## config.mk

```make
export PLATFORM = asap7
export DESIGN_NAME = instr_fetch_flat
export DESIGN_NICKNAME = d
export VERILOG_FILES = /design/src/rtl/riscv_pkg.sv /design/src/rtl/instr_fetch_if.sv /design/src/rtl/pc_register.sv /design/src/rtl/instr_fetch.sv /design/src/flat_wrapper.sv
export SDC_FILE = /design/constraint.sdc
export NUM_CORES = 1
export LEC_CHECK = 0
export BUFFER_PORTS_ARGS = -buffer_cell BUFx2_ASAP7_75t_R
export CAP_MARGIN = 20
export CELL_PAD_IN_SITES_DETAIL_PLACEMENT = 1
export CELL_PAD_IN_SITES_GLOBAL_PLACEMENT = 2
export CORE_ASPECT_RATIO = 1.75
export CORE_UTILIZATION = 40
export CORNER = TC
export DETAILED_ROUTE_END_ITERATION = 10
export PLACE_DENSITY = 0.86
export SYNTH_ARGS = -nofsm -noshare
export SYNTH_HDL_FRONTEND = slang
export SYNTH_HIERARCHICAL = 1
export SYNTH_MINIMUM_KEEP_SIZE = 0
export SYNTH_SLANG_ARGS = --single-unit
```

## constraint.sdc

```tcl
# times in ps, capacitances in fF
create_clock -name clk -period 630 [get_ports clk]
set_input_delay 126 -clock clk [delete_from_list [all_inputs] [get_ports clk]]
set_output_delay 126 -clock clk [all_outputs]
set_load 1 [all_outputs]
```

## src/rtl/riscv_pkg.sv

```systemverilog
// riscv_pkg: shared constants and fetch state encoding for the core
package riscv_pkg;
  localparam logic [31:0] NOP_INSTR = 32'h00000013;
  localparam logic [31:0] DEFAULT_RESET_PC = 32'h00000000;
  localparam logic FETCH = 1'b0;
  localparam logic HOLD = 1'b1;
  typedef enum logic {ST_FETCH = FETCH, ST_HOLD = HOLD} fetch_state_t;
endpackage

```

## src/rtl/instr_fetch_if.sv

```systemverilog
// instr_fetch_if: control, instruction-memory and IF/ID signals of the fetch stage
interface instr_fetch_if #(parameter int width = 32);
  logic stall;
  logic flush;
  logic branch_taken;
  logic [width-1:0] branch_target;
  logic imem_req;
  logic [width-1:0] imem_addr;
  logic imem_ready;
  logic [31:0] imem_rdata;
  logic if_valid;
  logic [31:0] if_instr;
  logic [width-1:0] if_pc;
  logic [width-1:0] if_pc_plus4;
  modport master (
    input stall, flush, branch_taken, branch_target, imem_ready, imem_rdata,
    output imem_req, imem_addr, if_valid, if_instr, if_pc, if_pc_plus4
  );
  modport slave (
    output stall, flush, branch_taken, branch_target, imem_ready, imem_rdata,
    input imem_req, imem_addr, if_valid, if_instr, if_pc, if_pc_plus4
  );
endinterface

```

## src/rtl/pc_register.sv

```systemverilog
// pc_register: loadable program counter with synchronous reset
module pc_register #(
  parameter int width = 32,
  parameter logic [width-1:0] RESET_PC = '0
) (
  input  logic clk,
  input  logic rst,
  input  logic en,
  input  logic [width-1:0] d,
  output logic [width-1:0] q
);
  always_ff @(posedge clk)
    if (rst) q <= RESET_PC;
    else if (en) q <= d;
endmodule

```

## src/rtl/instr_fetch.sv

```systemverilog
// instr_fetch: PC, imem handshake, skid buffer and IF/ID register with stall/flush/redirect
module instr_fetch
  import riscv_pkg::*;
#(
  parameter int width = 32,
  parameter logic [width-1:0] RESET_PC = width'(DEFAULT_RESET_PC)
) (
  input logic clk,
  input logic rst,
  instr_fetch_if.master bus
);
  fetch_state_t state, state_n;
  logic [width-1:0] pc, pc_n, skid_pc;
  logic [31:0] skid_instr;
  logic hs, kill, pc_en, load_mem, park, load_skid, bubble;
  assign bus.imem_req = !rst && state == ST_FETCH;
  assign bus.imem_addr = pc;
  pc_register #(.width(width), .RESET_PC(RESET_PC)) u_pc (
    .clk(clk), .rst(rst), .en(pc_en), .d(pc_n), .q(pc)
  );
  always_comb begin
    hs = bus.imem_req && bus.imem_ready;
    kill = bus.branch_taken || bus.flush;
    load_mem = state == ST_FETCH && hs && !bus.stall && !kill;
    park = state == ST_FETCH && hs && bus.stall && !kill;
    load_skid = state == ST_HOLD && !bus.stall && !kill;
    bubble = state == ST_FETCH && !hs && !bus.stall && !kill;
    pc_en = bus.branch_taken || hs;
    pc_n = bus.branch_taken ? {bus.branch_target[width-1:2], 2'b00} : pc + width'(4);
    state_n = (kill || load_skid) ? ST_FETCH : park ? ST_HOLD : state;
  end
  always_ff @(posedge clk) begin
    if (rst) begin
      state <= ST_FETCH;
      skid_instr <= '0;
      skid_pc <= '0;
      bus.if_valid <= 1'b0;
      bus.if_instr <= NOP_INSTR;
      bus.if_pc <= RESET_PC;
      bus.if_pc_plus4 <= RESET_PC + width'(4);
    end else begin
      state <= state_n;
      if (park) begin
        skid_instr <= bus.imem_rdata;
        skid_pc <= pc;
      end
      if (kill) begin
        bus.if_valid <= 1'b0;
        bus.if_instr <= NOP_INSTR;
      end else if (load_mem) begin
        bus.if_valid <= 1'b1;
        bus.if_instr <= bus.imem_rdata;
        bus.if_pc <= pc;
        bus.if_pc_plus4 <= pc + width'(4);
      end else if (load_skid) begin
        bus.if_valid <= 1'b1;
        bus.if_instr <= skid_instr;
        bus.if_pc <= skid_pc;
        bus.if_pc_plus4 <= skid_pc + width'(4);
      end else if (bubble) begin
        bus.if_valid <= 1'b0;
      end
    end
  end
endmodule

```

## src/flat_wrapper.sv

```systemverilog
// flat-port wrapper written by rule: the top's interface ports become plain ports
module instr_fetch_flat import riscv_pkg::*;
#(
  parameter int width = 32,
  parameter logic [width-1:0] RESET_PC = width'(DEFAULT_RESET_PC)
)
  (clk, rst, bus_stall, bus_flush, bus_branch_taken, bus_branch_target, bus_imem_ready, bus_imem_rdata, bus_imem_req, bus_imem_addr, bus_if_valid, bus_if_instr, bus_if_pc, bus_if_pc_plus4);
  instr_fetch_if #(.width(width)) bus_i ();
  input logic clk;
  input logic rst;
  input wire logic [$bits(bus_i.stall)-1:0] bus_stall;
  input wire logic [$bits(bus_i.flush)-1:0] bus_flush;
  input wire logic [$bits(bus_i.branch_taken)-1:0] bus_branch_taken;
  input wire logic [$bits(bus_i.branch_target)-1:0] bus_branch_target;
  input wire logic [$bits(bus_i.imem_ready)-1:0] bus_imem_ready;
  input wire logic [$bits(bus_i.imem_rdata)-1:0] bus_imem_rdata;
  output wire logic [$bits(bus_i.imem_req)-1:0] bus_imem_req;
  output wire logic [$bits(bus_i.imem_addr)-1:0] bus_imem_addr;
  output wire logic [$bits(bus_i.if_valid)-1:0] bus_if_valid;
  output wire logic [$bits(bus_i.if_instr)-1:0] bus_if_instr;
  output wire logic [$bits(bus_i.if_pc)-1:0] bus_if_pc;
  output wire logic [$bits(bus_i.if_pc_plus4)-1:0] bus_if_pc_plus4;
  assign bus_i.stall = bus_stall;
  assign bus_i.flush = bus_flush;
  assign bus_i.branch_taken = bus_branch_taken;
  assign bus_i.branch_target = bus_branch_target;
  assign bus_i.imem_ready = bus_imem_ready;
  assign bus_i.imem_rdata = bus_imem_rdata;
  assign bus_imem_req = bus_i.imem_req;
  assign bus_imem_addr = bus_i.imem_addr;
  assign bus_if_valid = bus_i.if_valid;
  assign bus_if_instr = bus_i.if_instr;
  assign bus_if_pc = bus_i.if_pc;
  assign bus_if_pc_plus4 = bus_i.if_pc_plus4;
  instr_fetch #(.width(width), .RESET_PC(RESET_PC)) u_core (.clk(clk), .rst(rst), .bus(bus_i));
endmodule
```

==> flow_metrics.env, run 1 <==
export IMPL_count_of_standard_cell_rows=94
export IMPL_clock_tree_buffer_depth=2
export IMPL_synth_fp_nets=1262
export IMPL_die_width_um=16.67
export IMPL_maximum_number_of_pins_on_one_net_before_global_route_repair=70
export IMPL_power_leakage_nw=165.2
export IMPL_postSynthAreaPerCell_um2=0.1264
export IMPL_post_cts_repair_setup_buffers=0
export IMPL_layout_worst_path_cycle_share=0.6595
export IMPL_via_count_of_the_first_global_routing_pass=10745
export IMPL_wire_per_inst_um=2.524
export IMPL_yosysWarningCount=34
export IMPL_initial_utilization=0.4057
export IMPL_power_ir_vdd_worst_mv=2.371
export IMPL_power_per_cell_area_nw_per_um2=5126
export IMPL_area_growth_pct=13.81
export IMPL_cts_reportedPaths_clkPinSlew_ps=16
export IMPL_use_m3=0.2062
export IMPL_worst_slew_margin_rel=0.1785
export IMPL_grt_use_m4=0.02461
export IMPL_area_sequential_um2=55.99
export IMPL_totalNegativeSetupSlack_ps=0
export IMPL_synth_sequential_area_ratio=0.3715
export IMPL_drc_errors=0
export IMPL_synthDominantCellAreaShare=0.3715
export IMPL_insertedDiodeCount=0
export IMPL_worst_path_max_delay_cell="AND5x1_ASAP7_75t_R"
export IMPL_rr_worst_depth=8
export IMPL_nets=1393
export IMPL_fin_cells=1524
export IMPL_worst_hold_path_ep="u_core/bus.if_pc[2]"
export IMPL_min_period_ps=415.5
export IMPL_fillers=2458
export IMPL_critical_path_cell_chain="INVx1 -> AND5x1 -> AND4x1 -> AND4x1 -> XNOR2x2 -> AOI21x1 -> NAND2x1 -> AOI21x1"
export IMPL_cts_root_buffer="BUFx8_ASAP7_75t_R"
export IMPL_die_area_um2=461.4
export IMPL_grt_overflow_total=0
export IMPL_busiest_layer="M2"
export IMPL_clock_latency_ps=81
export IMPL_detail_route_vias_per_cell=7.336
export IMPL_use_m2=0.2270
export IMPL_xor_and_xnor_area_share_after_synthesis=0.03541
export IMPL_synth_compound_area_frac=0.2463
export IMPL_netlist_cell_type_count=44
export IMPL_place_gp_congestion=0.5645
export IMPL_grt_setup_unrepaired="no"
export IMPL_htreeDepth=4
export IMPL_die_h_um=27.68
export IMPL_drt_pass1_iter_count=4
export IMPL_final_cell_mix="197 x BUFx2_ASAP7_75t_R, 192 x DFFHQNx1_ASAP7_75t_R, 164 x INVx1_ASAP7_75t_R, 113 x NAND2x1_ASAP7_75t_R, 74 x OA211x2_ASAP7_75t_R"
export IMPL_area_of_combinational_cells_with_multiple_inputs_um2=78.38
export IMPL_cp_data_required_time_ps=688
export IMPL_total_cts_buffers=17
export IMPL_layout_drive_gt1_share=0.4019
export IMPL_launching_element_type_of_the_critical_path="flop"
export IMPL_timing_hold_violations_final=0
export IMPL_antenna_left=0
export IMPL_post_route_utilization=0.4618
export IMPL_hp_start="u_core/bus.if_pc[2]"
export IMPL_ff2ff_setup_slack_ps=215
export IMPL_cp_end_kind="flop"
export IMPL_synth_comb_area_leader="compound AO/OA/AOI/OAI gates"
export IMPL_run_status="completed"
export IMPL_syn_inst=1192
export IMPL_regToRegEndpoint="u_core/u_pc/q[31]"
export IMPL_synth_simple_gate_area_frac=0.2384
export IMPL_placed_cells=1492
export IMPL_drt_initial_drc_count=206
export IMPL_tritoncts="built"
export IMPL_timing_worst_slew_pin_value_ps=262.9
export IMPL_timing_fmax_mhz=2407
export IMPL_timing_final_max_slew_violations=0
export IMPL_grt_overall_usage=0.09942
export IMPL_port_buffer_count=197
export IMPL_coreArea_um2=371.4
export IMPL_timing_worst_setup_path_type="flop to flop"
export IMPL_post_cts_resize_count=0
export IMPL_final_setup_viol_count=0
export IMPL_critical_path_arrival_ps=474
export IMPL_maxCapViolations=0
export IMPL_ios=200
export IMPL_finalClockSkew_ps=7.505
export IMPL_timing_critical_path_slowest_cell_delay_ps=85
export IMPL_detailroute_via_count=11180
export IMPL_cts_sinks=192
export IMPL_synth_largest_area_cell="DFFHQNx1_ASAP7_75t_R"
export IMPL_holdPathStages=1
export IMPL_routed_wl_mm=3.846
export IMPL_critPathMaxFanout=12
export IMPL_ys_ff_latch=192
export IMPL_netlist_area_before_placement_um2=150.7
export IMPL_hold_buffers=0
export IMPL_grt_pass1_wl_mm=5.875
export IMPL_commonest_non_fill_non_tap_cell_in_the_layout="BUFx2_ASAP7_75t_R"
export IMPL_netlist_top_cells_area="DFFHQNx1_ASAP7_75t_R 37%, NAND2x1_ASAP7_75t_R 6.6%, OA211x2_ASAP7_75t_R 5.7%"
export IMPL_yosys_area_share_adder=0
export IMPL_hold_path_class="flop to flop"
export IMPL_regToRegStartpoint="u_core/u_pc/q[2]"
export IMPL_dp_final_hpwl_mm=2.688
==> worst max-delay path by stage <==
stage / from / slack (ps) / end / cells after the start
floorplan: rst / 256 / bus_imem_req / 5
global placement: bus_branch_taken / 150 / u_core/bus.if_pc_plus4[22] / 7
detailed placement: bus_branch_taken / 145 / u_core/bus.if_pc_plus4[22] / 7
CTS: u_core/u_pc/q[2] / 220 / u_core/u_pc/q[31] / 8
global route: u_core/u_pc/q[2] / 205 / u_core/u_pc/q[31] / 8
finish: u_core/u_pc/q[2] / 215 / u_core/u_pc/q[31] / 8
==> layer usage <==
| metal | wire, µm | up-vias |
|---|---|---|
| M1 | - | 4321 |
| M2 | 1590 | 6256 |
| M3 | 1884 | 516 |
| M4 | 275 | 87 |
| M5 | 96 | 0 |
| M6 | 0 | 0 |
| M7 | 0 | - |
==> cells by family (layout without fill, tap and decap cells) <==
logic type                after synthesis  after routing
AOI/OAI and AO/OA                     309            309
xor gates and xnor gates               33             33
DFF                                   192            192
buffers and inverters                 266            410
and+or+nand+nor                       392            392
==> flip-flops by register name (all words and copies together), names as in the netlist <==
signal	flops
u_core/skid_instr	32
u_core/skid_pc	32
u_core/bus.if_pc	32
u_core/bus.if_pc_plus4	30
u_core/bus.if_instr	32
u_core/bus.if_valid	1
u_core/state	1
u_core/u_pc/q	32
==> layout make-up <==
cell class	count	share of cell area
inverter	166	0.04259
timing repair buffer	212	0.09241
tap	188	0.03196
sequential	192	0.3264
clock inverter	9	0.007906
clock buffer	23	0.04166
multi-input combinational	734	0.4570
==> cell usage after synthesis, drive strengths merged <==
cell type and number:
OR5 5, AOI221 7, AO32 35, AO31 2, AO221 42, AO21 24
OA21 64, DFFHQN 192, XOR2 12, INV 166, AND2 49, BUF 100
AOI21 42, NAND2 113, AND4 29, OR2 61, XNOR2 21, NAND3 1
AND3 51, OAI22 1, OR3 21, OA31 2, NOR2 45, OA22 2
OAI21 10, AND5 4, NOR3 5, OA211 74, AOI211 2, OA221 1
OR4 8, AO211 1
==> per-stage QoR <==
step	hold slack, ps	setup WS, ps	total power [mW]	area (µm²)
floorplan	51.59	255.8	0.4570	150.7
global placement	53.38	150.5	0.4749	163.0
detailed placement	56.29	144.9	0.4758	163.0
CTS	57.01	220.3	0.8853	171.5
global route	59.26	205.3	0.8986	171.5
finish	56.27	214.5	0.8791	171.5
==> worst max-delay path, delay by kind of cell (launching register included) <==
family          cells  cell delay, ps
simple gates        4             219
flops               1              53
xor+xnor            1              44
buf+inv             1              40
compound gates      2              30
==> power by group <==
part | total, mW | switching (mW) | internal, mW
clock | 0.414 | 0.162 | 0.252
combinational | 0.0850 | 0.0474 | 0.0375
sequential | 0.380 | 0.00603 | 0.374
total | 0.879 | 0.216 | 0.663
(Power assumes the default switching activity.)
==> run 2, diff against run 1 <==
--- a/config.mk
+++ b/config.mk
@@ -5,15 +5,16 @@
 export SDC_FILE = /design/constraint.sdc
 export NUM_CORES = 1
 export LEC_CHECK = 0
+export ABC_AREA = 1
 export BUFFER_PORTS_ARGS = -buffer_cell BUFx2_ASAP7_75t_R
 export CAP_MARGIN = 20
 export CELL_PAD_IN_SITES_DETAIL_PLACEMENT = 1
 export CELL_PAD_IN_SITES_GLOBAL_PLACEMENT = 2
 export CORE_ASPECT_RATIO = 1.75
-export CORE_UTILIZATION = 40
+export CORE_UTILIZATION = 33
 export CORNER = TC
 export DETAILED_ROUTE_END_ITERATION = 10
-export PLACE_DENSITY = 0.86
+export PLACE_DENSITY = 0.76
 export SYNTH_ARGS = -nofsm -noshare
 export SYNTH_HDL_FRONTEND = slang
 export SYNTH_HIERARCHICAL = 1
==> constraint.sdc (replaced) <==
# times in ps, capacitances in fF
create_clock -name clk -period 350 [get_ports clk]
set_input_delay 70 -clock clk [delete_from_list [all_inputs] [get_ports clk]]
set_output_delay 70 -clock clk [all_outputs]
set_load 1 [all_outputs]
==> run 2 against run 1 <==
  * Design area grew 10%
  * Clock skew increased by 1.2 ps
  * Worst setup slack worse by 190 ps
  * Via count is 2.5% higher
  * Sequential power rose by 80%
  * Synthesized cell count rose by 11%
  * Global-route usage fell by 1.1 points
  * Critical path type unchanged
  * Critical endpoint is now u_core/u_pc/q[28]
  * Largest cell class unchanged
==> flow_metrics.env, run 2 <==
export IMPL_timing_critical_path_slowest_cell_delay_ps=51
export IMPL_synth_comb_area_leader="compound AO/OA/AOI/OAI gates"
export IMPL_power_per_cell_area_nw_per_um2=8676
export IMPL_critPathLaunch="u_core/u_pc/q[6]"
export IMPL_worst_path_max_delay_cell="DFFHQNx1_ASAP7_75t_R"
export IMPL_synth_commonest_cells="218 x INVx1_ASAP7_75t_R, 192 x DFFHQNx1_ASAP7_75t_R, 123 x AO21x1_ASAP7_75t_R"
export IMPL_timing_final_max_slew_violations=0
export IMPL_area_growth_pct=16.70
export IMPL_totalNegativeSetupSlack_ps=0
export IMPL_maxCapViolations=0
export IMPL_finalClockSkew_ps=8.709
export IMPL_final_setup_viol_count=0
export IMPL_postSynthAreaPerCell_um2=0.1227
export IMPL_worst_slew_margin_rel=0.4789
export IMPL_die_area_um2=586.4
export IMPL_hold_ws_ps=14.42
export IMPL_grt_overall_usage=0.08862
export IMPL_netlist_top_cells_area="DFFHQNx1_ASAP7_75t_R 35%, AO21x1_ASAP7_75t_R 6.6%, NOR2x1_ASAP7_75t_R 6.1%"
export IMPL_post_dp_cell_area_um2=180.5
export IMPL_synth_most_common_cell="INVx1_ASAP7_75t_R"
export IMPL_rr_worst_depth=11
export IMPL_detailroute_via_count=11465
export IMPL_ff2ff_setup_slack_ps=29
export IMPL_coreArea_um2=486.6
export IMPL_routed_wl_mm=4.251
export IMPL_drc_errors=0
export IMPL_die_h_um=31.29
export IMPL_initial_utilization=0.3326
export IMPL_cp_end_kind="flop"
export IMPL_critical_path_arrival_ps=386
export IMPL_drt_initial_drc_count=184
export IMPL_holdPathStages=2
export IMPL_layout_worst_path_cycle_share=0.9180
export IMPL_power_leakage_nw=177.9
export IMPL_synth_fp_nets=1389
export IMPL_drt_pass1_iter_count=4
export IMPL_run_status="completed"
export IMPL_placed_cells=1694
export IMPL_count_of_standard_cell_rows=108
export IMPL_cts_root_buffer="BUFx8_ASAP7_75t_R"
export IMPL_yosys_area_share_adder=0
export IMPL_dp_final_hpwl_mm=3.173
export IMPL_maximum_number_of_pins_on_one_net_before_global_route_repair=66
export IMPL_netlist_cell_type_count=40
export IMPL_nets=1567
export IMPL_synth_compound_area_frac=0.2891
export IMPL_antenna_left=0
export IMPL_tritoncts="built"
export IMPL_yosysWarningCount=34
export IMPL_synth_simple_gate_area_frac=0.2261
export IMPL_grt_setup_unrepaired="no"
export IMPL_fin_cells=1726
export IMPL_cts_sinks=192
export IMPL_fillers=3011
export IMPL_syn_inst=1319
export IMPL_cts_reportedPaths_clkPinSlew_ps=17
export IMPL_clock_tree_buffer_depth=2
export IMPL_launching_element_type_of_the_critical_path="flop"
export IMPL_total_cts_buffers=17
export IMPL_clock_latency_ps=83
export IMPL_regToRegEndpoint="u_core/u_pc/q[28]"
export IMPL_timing_fmax_mhz=3112
export IMPL_synth_largest_area_cell="DFFHQNx1_ASAP7_75t_R"
export IMPL_xor_and_xnor_area_share_after_synthesis=0.02775
export IMPL_hp_start="bus_imem_rdata[0]"
export IMPL_timing_worst_slew_pin_value_ps=166.8
export IMPL_via_count_of_the_first_global_routing_pass=11167
export IMPL_ios=200
export IMPL_hold_path_class="input pin to flop"
export IMPL_commonest_non_fill_non_tap_cell_in_the_layout="INVx1_ASAP7_75t_R"
export IMPL_wire_per_inst_um=2.463
export IMPL_finalInstanceArea_um2=188.9
export IMPL_port_buffer_count=197
export IMPL_power_ir_vdd_worst_mv=5.849
export IMPL_final_cell_mix="218 x INVx1_ASAP7_75t_R, 198 x BUFx2_ASAP7_75t_R, 192 x DFFHQNx1_ASAP7_75t_R, 122 x AO21x1_ASAP7_75t_R, 113 x NOR2x1_ASAP7_75t_R"
export IMPL_synthDominantCellAreaShare=0.3460
export IMPL_worst_hold_path_ep="u_core/skid_instr[0]"
export IMPL_post_cts_repair_setup_buffers=0
export IMPL_hold_buffers=0
export IMPL_grt_overflow_total=0
export IMPL_regToRegStartpoint="u_core/u_pc/q[6]"
export IMPL_critical_path_cell_chain="INVx1 -> NAND2x1 -> NOR2x1 -> NAND2x1 -> NOR2x1 -> NAND3x1 -> AND2x2 -> OAI21x1 -> OAI21x1 -> NOR2x2 -> NOR2x2"
export IMPL_synth_sequential_area_ratio=0.3460
export IMPL_insertedDiodeCount=0
export IMPL_grt_pass1_wl_mm=6.337
export IMPL_timing_hold_violations_final=0
export IMPL_die_width_um=18.74
export IMPL_cp_data_required_time_ps=415
export IMPL_layout_drive_gt1_share=0.3629
export IMPL_timing_worst_setup_path_type="flop to flop"
export IMPL_ys_ff_latch=192
export IMPL_netlist_area_before_placement_um2=161.8
export IMPL_critPathMaxFanout=4
export IMPL_async_flop_share=0
export IMPL_detail_route_vias_per_cell=6.643
export IMPL_min_period_ps=321.3
export IMPL_place_gp_congestion=0.5391
export IMPL_post_cts_resize_count=0
export IMPL_ys_dominant_reg_cell="DFFHQNx1_ASAP7_75t_R"
export IMPL_htreeDepth=4
[run 2: cell count changes after synthesis, moves of 37 or more]
cell / before / now
OR2x2_ASAP7_75t_R: 52 / 1
NAND2x1_ASAP7_75t_R: 113 / 64
AO221x1_ASAP7_75t_R: 42 / 4
INVx1_ASAP7_75t_R: 166 / 218
OAI22x1_ASAP7_75t_R: 1 / 41
NOR2x1_ASAP7_75t_R: 45 / 113
AOI21x1_ASAP7_75t_R: 42 / 79
OAI21x1_ASAP7_75t_R: 10 / 59
OA211x2_ASAP7_75t_R: 74 / 2
AO21x1_ASAP7_75t_R: 24 / 123
NOR2x2_ASAP7_75t_R: 0 / 66
[run 2: worst max-delay path, delay by kind of cell (launching register included)]
kind	cells	cell delay (ps)
flops	1	51
compound gates	2	26
buf+inv	1	13
simple gates	8	210
[run 2: area by class of cell]
class / instances / area, µm² / area share
Multi-Input combinational cell: 813 / 87.87 / 0.4653
Sequential cell: 192 / 55.99 / 0.2965
Timing Repair Buffer: 247 / 20.14 / 0.1066
Inverter: 226 / 10.19 / 0.05396
Clock buffer: 23 / 7.013 / 0.03713
Tap cell: 216 / 6.299 / 0.03335
Clock inverter: 9 / 1.356 / 0.007180
[run 2: how the worst max path moves through the flow]
stage | end | slack (ps) | cells after the start
floorplan | u_core/u_pc/q[28] | 28 | 11
global placement | u_core/bus.if_pc_plus4[28] | 33 | 10
detailed placement | u_core/bus.if_pc_plus4[28] | 27 | 10
CTS | u_core/u_pc/q[28] | 28 | 11
global route | u_core/u_pc/q[28] | 18 | 11
finish | u_core/u_pc/q[28] | 29 | 11
[run 2: logic make-up after synthesis]
logic type	Yosys count
flops	192
xor+xnor	28
simple gates	357
buf+inv	314
compound gates	428
[run 2: where the power goes]
| part | switching [mW] | internal, mW |
|---|---|---|
| combinational | 0.130 | 0.0874 |
| clock | 0.293 | 0.444 |
| sequential | 0.00891 | 0.674 |
| total | 0.433 | 1.21 |
[run 2: through the flow]
step	setup slack (ps)	utilization	total power [mW]
after floorplan	28.00	-	0.8724
after global placement	33.02	0.3709	0.9208
after detailed placement	27.27	0.3709	0.9226
after CTS	28.29	0.3881	1.651
after global routing	17.90	0.3881	1.677
final	28.71	0.3881	1.639
[run 2: metal layers]
metal | wire (µm) | part of all wire | GRT usage | up-vias
M7 | 0 | 0 | 0 | -
M6 | 0 | 0 | 0 | 0
M4 | 277 | 0.065 | 0.02295 | 79
M1 | - | - | - | 4590
M5 | 91 | 0.021 | 0.02008 | 0
M2 | 1714 | 0.40 | 0.1962 | 6334
M3 | 2168 | 0.51 | 0.1891 | 462
==> run 3, diff against run 2 <==
--- a/config.mk
+++ b/config.mk
@@ -6,7 +6,7 @@
 export NUM_CORES = 1
 export LEC_CHECK = 0
 export ABC_AREA = 1
-export BUFFER_PORTS_ARGS = -buffer_cell BUFx2_ASAP7_75t_R
+export BUFFER_PORTS_ARGS = -buffer_cell BUFx4_ASAP7_75t_R
 export CAP_MARGIN = 20
 export CELL_PAD_IN_SITES_DETAIL_PLACEMENT = 1
 export CELL_PAD_IN_SITES_GLOBAL_PLACEMENT = 2
==> run 3 against run 2 <==
  * Critical path depth unchanged
  * Cell count increased by 0.17%
  * Sequential power about the same
  * Via count increased by 1.2%
  * Non-clock buffer count increased by 4
  * Combinational power increased by 7%
  * Worst hold slack improved by 8.3 ps
  * Maximum frequency increased by 0.97%
  * Critical path type unchanged
  * Largest cell class unchanged
  * Largest power group is now registers
==> flow_metrics.env, run 3 (synthesis results as in run 2) <==
export IMPL_run_status="completed"
export IMPL_timing_fmax_mhz=3143
export IMPL_htreeDepth=4
export IMPL_min_period_ps=318.2
export IMPL_nets=1571
export IMPL_grt_overall_usage=0.08845
export IMPL_drt_initial_drc_count=146
export IMPL_cts_sinks=192
export IMPL_critPathMaxFanout=4
export IMPL_antenna_left=0
export IMPL_launching_element_type_of_the_critical_path="flop"
export IMPL_dp_final_hpwl_mm=3.196
export IMPL_layout_drive_gt1_share=0.3642
export IMPL_timing_final_max_slew_violations=0
export IMPL_cts_reportedPaths_clkPinSlew_ps=17
export IMPL_detail_route_vias_per_cell=6.713
export IMPL_maximum_number_of_pins_on_one_net_before_global_route_repair=66
export IMPL_drc_errors=0
export IMPL_timing_hold_violations_final=0
export IMPL_ff2ff_setup_slack_ps=32
export IMPL_grt_setup_unrepaired="no"
export IMPL_cp_data_required_time_ps=422
export IMPL_regToRegStartpoint="u_core/u_pc/q[13]"
export IMPL_critical_path_cell_chain="INVx1 -> BUFx3 -> NAND2x1 -> NOR2x1 -> AND4x1 -> NAND2x1 -> AND2x2 -> OAI21x1 -> OAI21x1 -> NOR2x2 -> NOR2x2"
export IMPL_hold_path_class="input pin to flop"
export IMPL_grt_overflow_total=0
export IMPL_maxCapViolations=0
export IMPL_routed_wl_mm=4.229
export IMPL_power_leakage_nw=190.7
export IMPL_initial_utilization=0.3326
export IMPL_post_cts_resize_count=0
export IMPL_die_h_um=31.29
export IMPL_timing_worst_slew_pin_value_ps=181.1
export IMPL_die_width_um=18.74
export IMPL_timing_worst_setup_path_type="flop to flop"
export IMPL_port_buffer_count=197
export IMPL_area_sequential_um2=55.99
export IMPL_post_cts_repair_setup_buffers=0
export IMPL_power_per_cell_area_nw_per_um2=8183
export IMPL_area_of_combinational_cells_with_multiple_inputs_um2=87.87
export IMPL_final_setup_worst_slack_ps=31.81
export IMPL_critical_path_arrival_ps=390
export IMPL_tritoncts="built"
export IMPL_die_area_um2=586.4
export IMPL_ios=200
export IMPL_totalNegativeSetupSlack_ps=0
export IMPL_fillers=3008
export IMPL_cts_root_buffer="BUFx8_ASAP7_75t_R"
export IMPL_total_cts_buffers=17
export IMPL_worst_path_max_delay_cell="AND4x1_ASAP7_75t_R"
export IMPL_clock_latency_ps=82
export IMPL_power_ir_vdd_worst_mv=5.096
export IMPL_layout_worst_path_cycle_share=0.9091
export IMPL_drt_pass1_iter_count=4
export IMPL_final_cell_mix="218 x INVx1_ASAP7_75t_R, 197 x BUFx4_ASAP7_75t_R, 192 x DFFHQNx1_ASAP7_75t_R, 122 x AO21x1_ASAP7_75t_R, 113 x NOR2x1_ASAP7_75t_R"
export IMPL_cp_end_kind="flop"
export IMPL_count_of_standard_cell_rows=108
export IMPL_commonest_non_fill_non_tap_cell_in_the_layout="INVx1_ASAP7_75t_R"
export IMPL_detailroute_via_count=11607
export IMPL_dp_worst_setup_slack_ps=20.11
export IMPL_finalClockSkew_ps=8.262
export IMPL_timing_critical_path_slowest_cell_delay_ps=53
export IMPL_total_power_mw=1.582
export IMPL_coreArea_um2=486.6
export IMPL_insertedDiodeCount=0
export IMPL_place_gp_congestion=0.5354
export IMPL_rr_worst_depth=11
export IMPL_final_setup_viol_count=0
export IMPL_hold_buffers=0
export IMPL_via_count_of_the_first_global_routing_pass=11425
export IMPL_hp_start="bus_imem_rdata[1]"
export IMPL_clock_tree_buffer_depth=2
export IMPL_area_growth_pct=19.46
export IMPL_wire_per_inst_um=2.446
export IMPL_worst_hold_path_ep="u_core/skid_instr[1]"
export IMPL_worst_slew_margin_rel=0.4339
export IMPL_grt_pass1_wl_mm=6.376
export IMPL_regToRegEndpoint="u_core/u_pc/q[24]"
export IMPL_holdPathStages=2
[run 3: area by class of cell]
cell class              count  area share
clock buffers              25     0.03364
multi-input cells         813      0.4546
inverters                 226     0.05272
repair buffers            251      0.1342
clock inverters             6    0.002715
well taps                 216     0.03258
flip-flops and latches    192      0.2896
[run 3: worst max-delay path, delay by kind of cell, from the launching register on]
family          cells  cell delay (ps)
flops               1               50
simple gates        7              171
buf+inv             2               53
compound gates      2               32
[run 3: worst max path at each step]
stage,slack [ps],startpoint,endpoint,cells after the start
2_1_floorplan,28,u_core/u_pc/q[2],u_core/u_pc/q[28],11
3_3_place_gp,22,bus_branch_taken,u_core/bus.if_instr[26],8
3_5_place_dp,20,bus_branch_taken,u_core/bus.if_instr[26],8
6_report,32,u_core/u_pc/q[13],u_core/u_pc/q[24],11
5_1_grt,20,u_core/u_pc/q[10],u_core/u_pc/q[26],11
4_1_cts,32,u_core/u_pc/q[2],u_core/u_pc/q[25],11
[run 3: routing by layer]
metal | GRT usage | share of wire | vias up | routed length, µm
M7 | 0 | 0 | - | 0
M2 | 0.1924 | 0.40 | 6425 | 1687
M5 | 0.01946 | 0.021 | 0 | 90
M6 | 0 | 0 | 0 | 0
M1 | - | - | 4597 | -
M4 | 0.02221 | 0.064 | 83 | 272
M3 | 0.1925 | 0.52 | 502 | 2179
[run 3: stage by stage]
step / std cells / utilization / cell area, µm² / hold slack (ps)
floorplan: 1319 / - / 161.8 / 51.60
global placement: 1698 / 0.3829 / 186.3 / 53.43
detailed placement: 1698 / 0.3829 / 186.3 / 54.33
CTS: 1729 / 0.3973 / 193.3 / 16.23
global route: 1729 / 0.3973 / 193.3 / 18.17
finish: 1729 / 0.3973 / 193.3 / 22.72
[run 3: where the power goes]
part	total, mW	internal, mW	leakage (nW)	switching, mW
clock network	0.664	0.394	10.7	0.270
logic	0.233	0.103	138	0.130
registers	0.684	0.675	42.3	0.00901
total	1.58	1.17	191	0.409
